--- src/rtl/instr_encoder.sv ---
// ALU instruction encoder with a first-word-fall-through output FIFO.
// Illegal requests (both or neither source selected) are consumed, flagged and counted.
`ifndef REGISTER_TYPE_OPCODE
`define REGISTER_TYPE_OPCODE 2'b01
`endif
`ifndef IMMEDIATE_TYPE_OPCODE
`define IMMEDIATE_TYPE_OPCODE 2'b10
`endif

module instr_encoder #(
  parameter int DEPTH = 4,
  parameter int CW    = $clog2(DEPTH) + 1
) (
  input  logic          clk,
  input  logic          rst_n,
  input  logic          in_valid,
  output logic          in_ready,
  input  logic [2:0]    alu_op,
  input  logic          sel_reg,
  input  logic          sel_const,
  output logic          out_valid,
  input  logic          out_ready,
  output logic [5:0]    instr,
  output logic          err_illegal,
  output logic [7:0]    illegal_cnt,
  output logic [CW-1:0] count
);

  localparam int AW = (DEPTH > 1) ? $clog2(DEPTH) : 1;

  logic [5:0]    mem [DEPTH];
  logic [AW-1:0] wr_ptr;
  logic [AW-1:0] rd_ptr;
  logic          accept;
  logic          legal;
  logic          push;
  logic          pop;
  logic [5:0]    word;

  // Bit 3 is held at zero: the decoder only looks at three ALU-op bits.
  function automatic logic [5:0] encode(input logic is_reg, input logic [2:0] op);
    logic [1:0] opc;
    opc = is_reg ? `REGISTER_TYPE_OPCODE : `IMMEDIATE_TYPE_OPCODE;
    return {opc, 1'b0, op};
  endfunction

  function automatic logic [7:0] sat_inc(input logic [7:0] v);
    return (v == 8'hFF) ? v : v + 8'd1;
  endfunction

  assign in_ready  = (count != CW'(DEPTH));
  assign out_valid = (count != '0);
  assign instr     = out_valid ? mem[rd_ptr] : 6'b0;

  assign accept = in_valid & in_ready;
  assign legal  = sel_reg ^ sel_const;
  assign push   = accept & legal;
  assign pop    = out_valid & out_ready;
  assign word   = encode(sel_reg, alu_op);

  always_ff @(posedge clk) begin
    if (push) mem[wr_ptr] <= word;
  end

  always_ff @(posedge clk or negedge rst_n) begin
    if (!rst_n) begin
      wr_ptr      <= '0;
      rd_ptr      <= '0;
      count       <= '0;
      err_illegal <= 1'b0;
      illegal_cnt <= 8'd0;
    end else begin
      if (push) wr_ptr <= wr_ptr + 1'b1;
      if (pop)  rd_ptr <= rd_ptr + 1'b1;
      count       <= count + CW'(push) - CW'(pop);
      err_illegal <= accept & ~legal;
      if (accept && !legal) illegal_cnt <= sat_inc(illegal_cnt);
    end
  end

endmodule

--- config.mk ---
export PLATFORM = asap7
export DESIGN_NAME = instr_encoder
export DESIGN_NICKNAME = d
export VERILOG_FILES = /design/src/rtl/instr_encoder.sv
export SDC_FILE = /design/constraint.sdc
export NUM_CORES = 1
export LEC_CHECK = 0
export BUFFER_PORTS_ARGS = -buffer_cell BUFx2_ASAP7_75t_R
export CAP_MARGIN = 20
export CELL_PAD_IN_SITES_DETAIL_PLACEMENT = 1
export CELL_PAD_IN_SITES_GLOBAL_PLACEMENT = 1
export CORE_ASPECT_RATIO = 1.75
export CORE_MARGIN = 3
export CORE_UTILIZATION = 25
export CORNER = TC
export DETAILED_ROUTE_END_ITERATION = 16
export GPL_TIMING_DRIVEN = 0
export PLACE_DENSITY = 0.55
export SLEW_MARGIN = 5
export SYNTH_ARGS = -nofsm -noshare
export SYNTH_HDL_FRONTEND = slang
export SYNTH_SLANG_ARGS = --single-unit
--- constraint.sdc ---
# times in ps, capacitances in fF
create_clock -name clk -period 690 [get_ports clk]
set_input_delay 69 -clock clk [delete_from_list [all_inputs] [get_ports clk]]
set_output_delay 69 -clock clk [all_outputs]
set_load 0.5 [all_outputs]
==> flow_summary.yaml <==
grt:
  grt-ovfl-total: 0
  track_usage_pct: 2.86
  grt_max_degree: 17
  first_global_vias: 1754
  grt_pass1_wl_um: 950
placement:
  dp_cells: 335
  gp_congestion: 0.505
  numPortBuffers: 27
  dp_hpwl_um: 508
power_and_ir_drop:
  p_sw_share_pct: 35.7
  pwr-share-comb_pct: 48.5
  ir_drop_mv: 1.76
  pwr-share-clk_pct: 12.9
  total_power_uw: 339
  pwr_density_cell_nw_per_um2: 10300
  seq_power_share_pct: 38.6
  p_switching_uw: 121
  cell_internal_pwr_uw: 218
  leakage_nw: 22.8
routing:
  routed_via_density: 4.94
  drc_errors: 0
  drtAntennaViolNets: 0
  num_vias: 1694
  drt-total-wl_um: 614
  firstDrtPassIters: 3
  drt_iter0_drc: 37
  wire_per_inst_um: 1.79
die:
  coreArea_um2: 103
  die_w_um: 13.8
  io_pins: 29
  dieArea_um2: 271
  initial_utilization_pct: 25.9
  rows: 49
  die_height_um: 19.7
sta:
  fin_skew_ps: 3.32
  slew_headroom_pct: 74.3
  rsz0062_at_grt: "false"
  fin_tns_setup_ps: 0
  hold_viol: 0
  final_max_slew_viol_count: 0
  tightest_slew_ps: 82.2
  period_needed_ps: 339
  finalCritPeriodShare_pct: 49.1
  setup_viol: 0
  max_freq_mhz: 2950
cts:
  cts_hold_buffers: 0
  cts_setup_buffers: 0
  clkLatencyLatePin_ps: 56
  cts_buffers: 5
  htree_levels: 2
  cts-resized-gates: 0
  clk_path_buf_depth: 2
  path_clk_slew_ps: 23
  cts_tree: "done"
  cts_sinks: 36
  cts_root_buffer: "BUFx4"
layout:
  drive_gt1_share_pct: 32.7
  antenna-diode-count: 0
  areaGrowthSynthToFinish_pct: 24.0
  fillerInstances: 604
  instances_no_fill: 343
  utilization_pct: 32.1
  fin_nets: 254
worst_hold_path:
  hold_path.class: "in2async"
setup_path:
  worstPathRequired_ps: 732
  crit_arrival_ps: 380
  start_kind: "register"
  crit_path_end_kind: "register"
  path_class: "reg2reg"
  crit_fanout: 8
synth:
  synth_area_um2: 26.6
  synth_cell_types: 29
  ys_seq_area_share_pct: 44.7
  netlist_instances: 195
  yosysWarnings: 1
  ys_ff_latch: 36
  synth_area_per_cell_um2: 0.137
job:
  maxCapViolations: 0
run_status:
  status: "finished clean"
layout make-up:
class,count,area (µm²),area share (%)
Inverter,35,1.53,4.64
Sequential cell,36,11.9,36.0
Timing Repair Buffer,27,1.97,5.96
Multi-Input combinational cell,114,12.4,37.5
Tap cell,98,2.86,8.66
Clock inverter,1,0.0729,0.221
Tie cell,17,0.744,2.25
Buffer,8,0.744,2.25
Clock buffer,7,0.831,2.52
path summary, 6_finish.rpt:
check / depth (start not counted) / start / to / slack (ps)
min: 1 / rst_n / wr_ptr[0] / 15
min in group clk: 3 / alu_op[2] / mem[2][2] / 49
max: 7 / count[0] / count[2] / 351
max reg2reg: 7 / count[0] / count[2] / 351
min reg2reg: 1 / mem[3][4] / mem[3][4] / 53
max in group asynchronous: 1 / rst_n / illegal_cnt[4] / 648
layout by cell type, fill, tap and decap left out, drive strengths merged, types with 3 or more instances in the layout:
cell	n
AND3	14
AND4	7
INV	36
OR4	3
AOI21	8
BUF	42
NAND2	18
DFFASRHQN	16
OA211	14
AO21	17
AND2	5
NOR2	3
NAND3	3
XNOR2	10
TIEHI	16
OA21	6
DFFHQN	20
worst max-delay path, cell delays in order, from the launching register on:
cell,delay (ps)
DFFASRHQNx1,81
NAND3x1,55
NAND2x1,27
OA211x2,42
OR2x2,27
FAx1,23
XNOR2x2,41
XNOR2x2,28
routing by layer:
| metal | track usage, % | share of wire, % | routed length (µm) |
|---|---|---|---|
| M3 | 6.26 | 53 | 328 |
| M7 | 0 | 0 | 0 |
| M5 | 1.06 | 2.9 | 18 |
| M2 | 4.87 | 34 | 210 |
| M6 | 0 | 0 | 0 |
| M4 | 1.66 | 9.0 | 55 |
synthesized netlist by cell type:
library cell,count,share of area [%]
OA211x2,14,6.1
NAND2x1,17,5.6
AND3x1,14,4.6
BUFx3,1,0.33
AO21x1,17,5.6
TIELOx1,1,0.16
BUFx6f,2,1.1
XOR2x2,1,0.60
NOR3x1,1,0.60
XNOR2x2,8,4.8
TIEHIx1,1,0.16
AOI21x1,8,3.5
AND2x2,5,1.6
OR2x2,1,0.33
NAND2x2,1,0.55
NAND3x2,1,1.1
AND4x1,7,2.7
BUFx2,5,1.4
DFFHQNx1,20,22
NAND3x1,2,1.2
INVx1,35,5.8
XNOR2x1,2,1.3
OA21x2,6,2.3
OAI21x1,1,0.44
AOI22x1,1,0.55
FAx1,1,0.77
DFFASRHQNx1,16,23
OR4x1,3,1.2
NOR2x1,3,0.99
stage by stage:
stage	hold slack (ps)	worst slack, ps	cell area (µm²)
final	14.7	351	33.0
after detailed placement	54.0	347	32.1
after global placement	53.7	348	32.1
after CTS	16.2	345	33.0
after floorplan	47.8	376	27.3
after global routing	14.6	340	33.0
logic make-up after synthesis:
| logic type | count (synthesis) | share of synthesized area (%) |
|---|---|---|
| AO/OA/AOI/OAI | 47 | 18.5 |
| XOR/XNOR | 11 | 6.74 |
| adder cells (fa/ha/maj) | 1 | 0.767 |
| buffers and inverters | 43 | 8.54 |
| flip-flops | 36 | 44.7 |
| other | 2 | 0.329 |
| AND/OR/NAND/NOR | 55 | 20.4 |
registers in the layout (all words and copies together), names as in the netlist:
register     cells
count            3
err_illegal      1
illegal_cnt      8
mem             20
rd_ptr           2
wr_ptr           2
power groups by stage:
stage               logic [mW]  clock network [mW]  registers [mW]
global placement         0.167                   0           0.134
global route             0.177              0.0475           0.133
CTS                      0.169              0.0450           0.131
finish                   0.165              0.0436           0.131
floorplan                0.129                   0           0.131
detailed placement       0.168                   0           0.134
No activity file was read; power rests on OpenSTA's default activity.
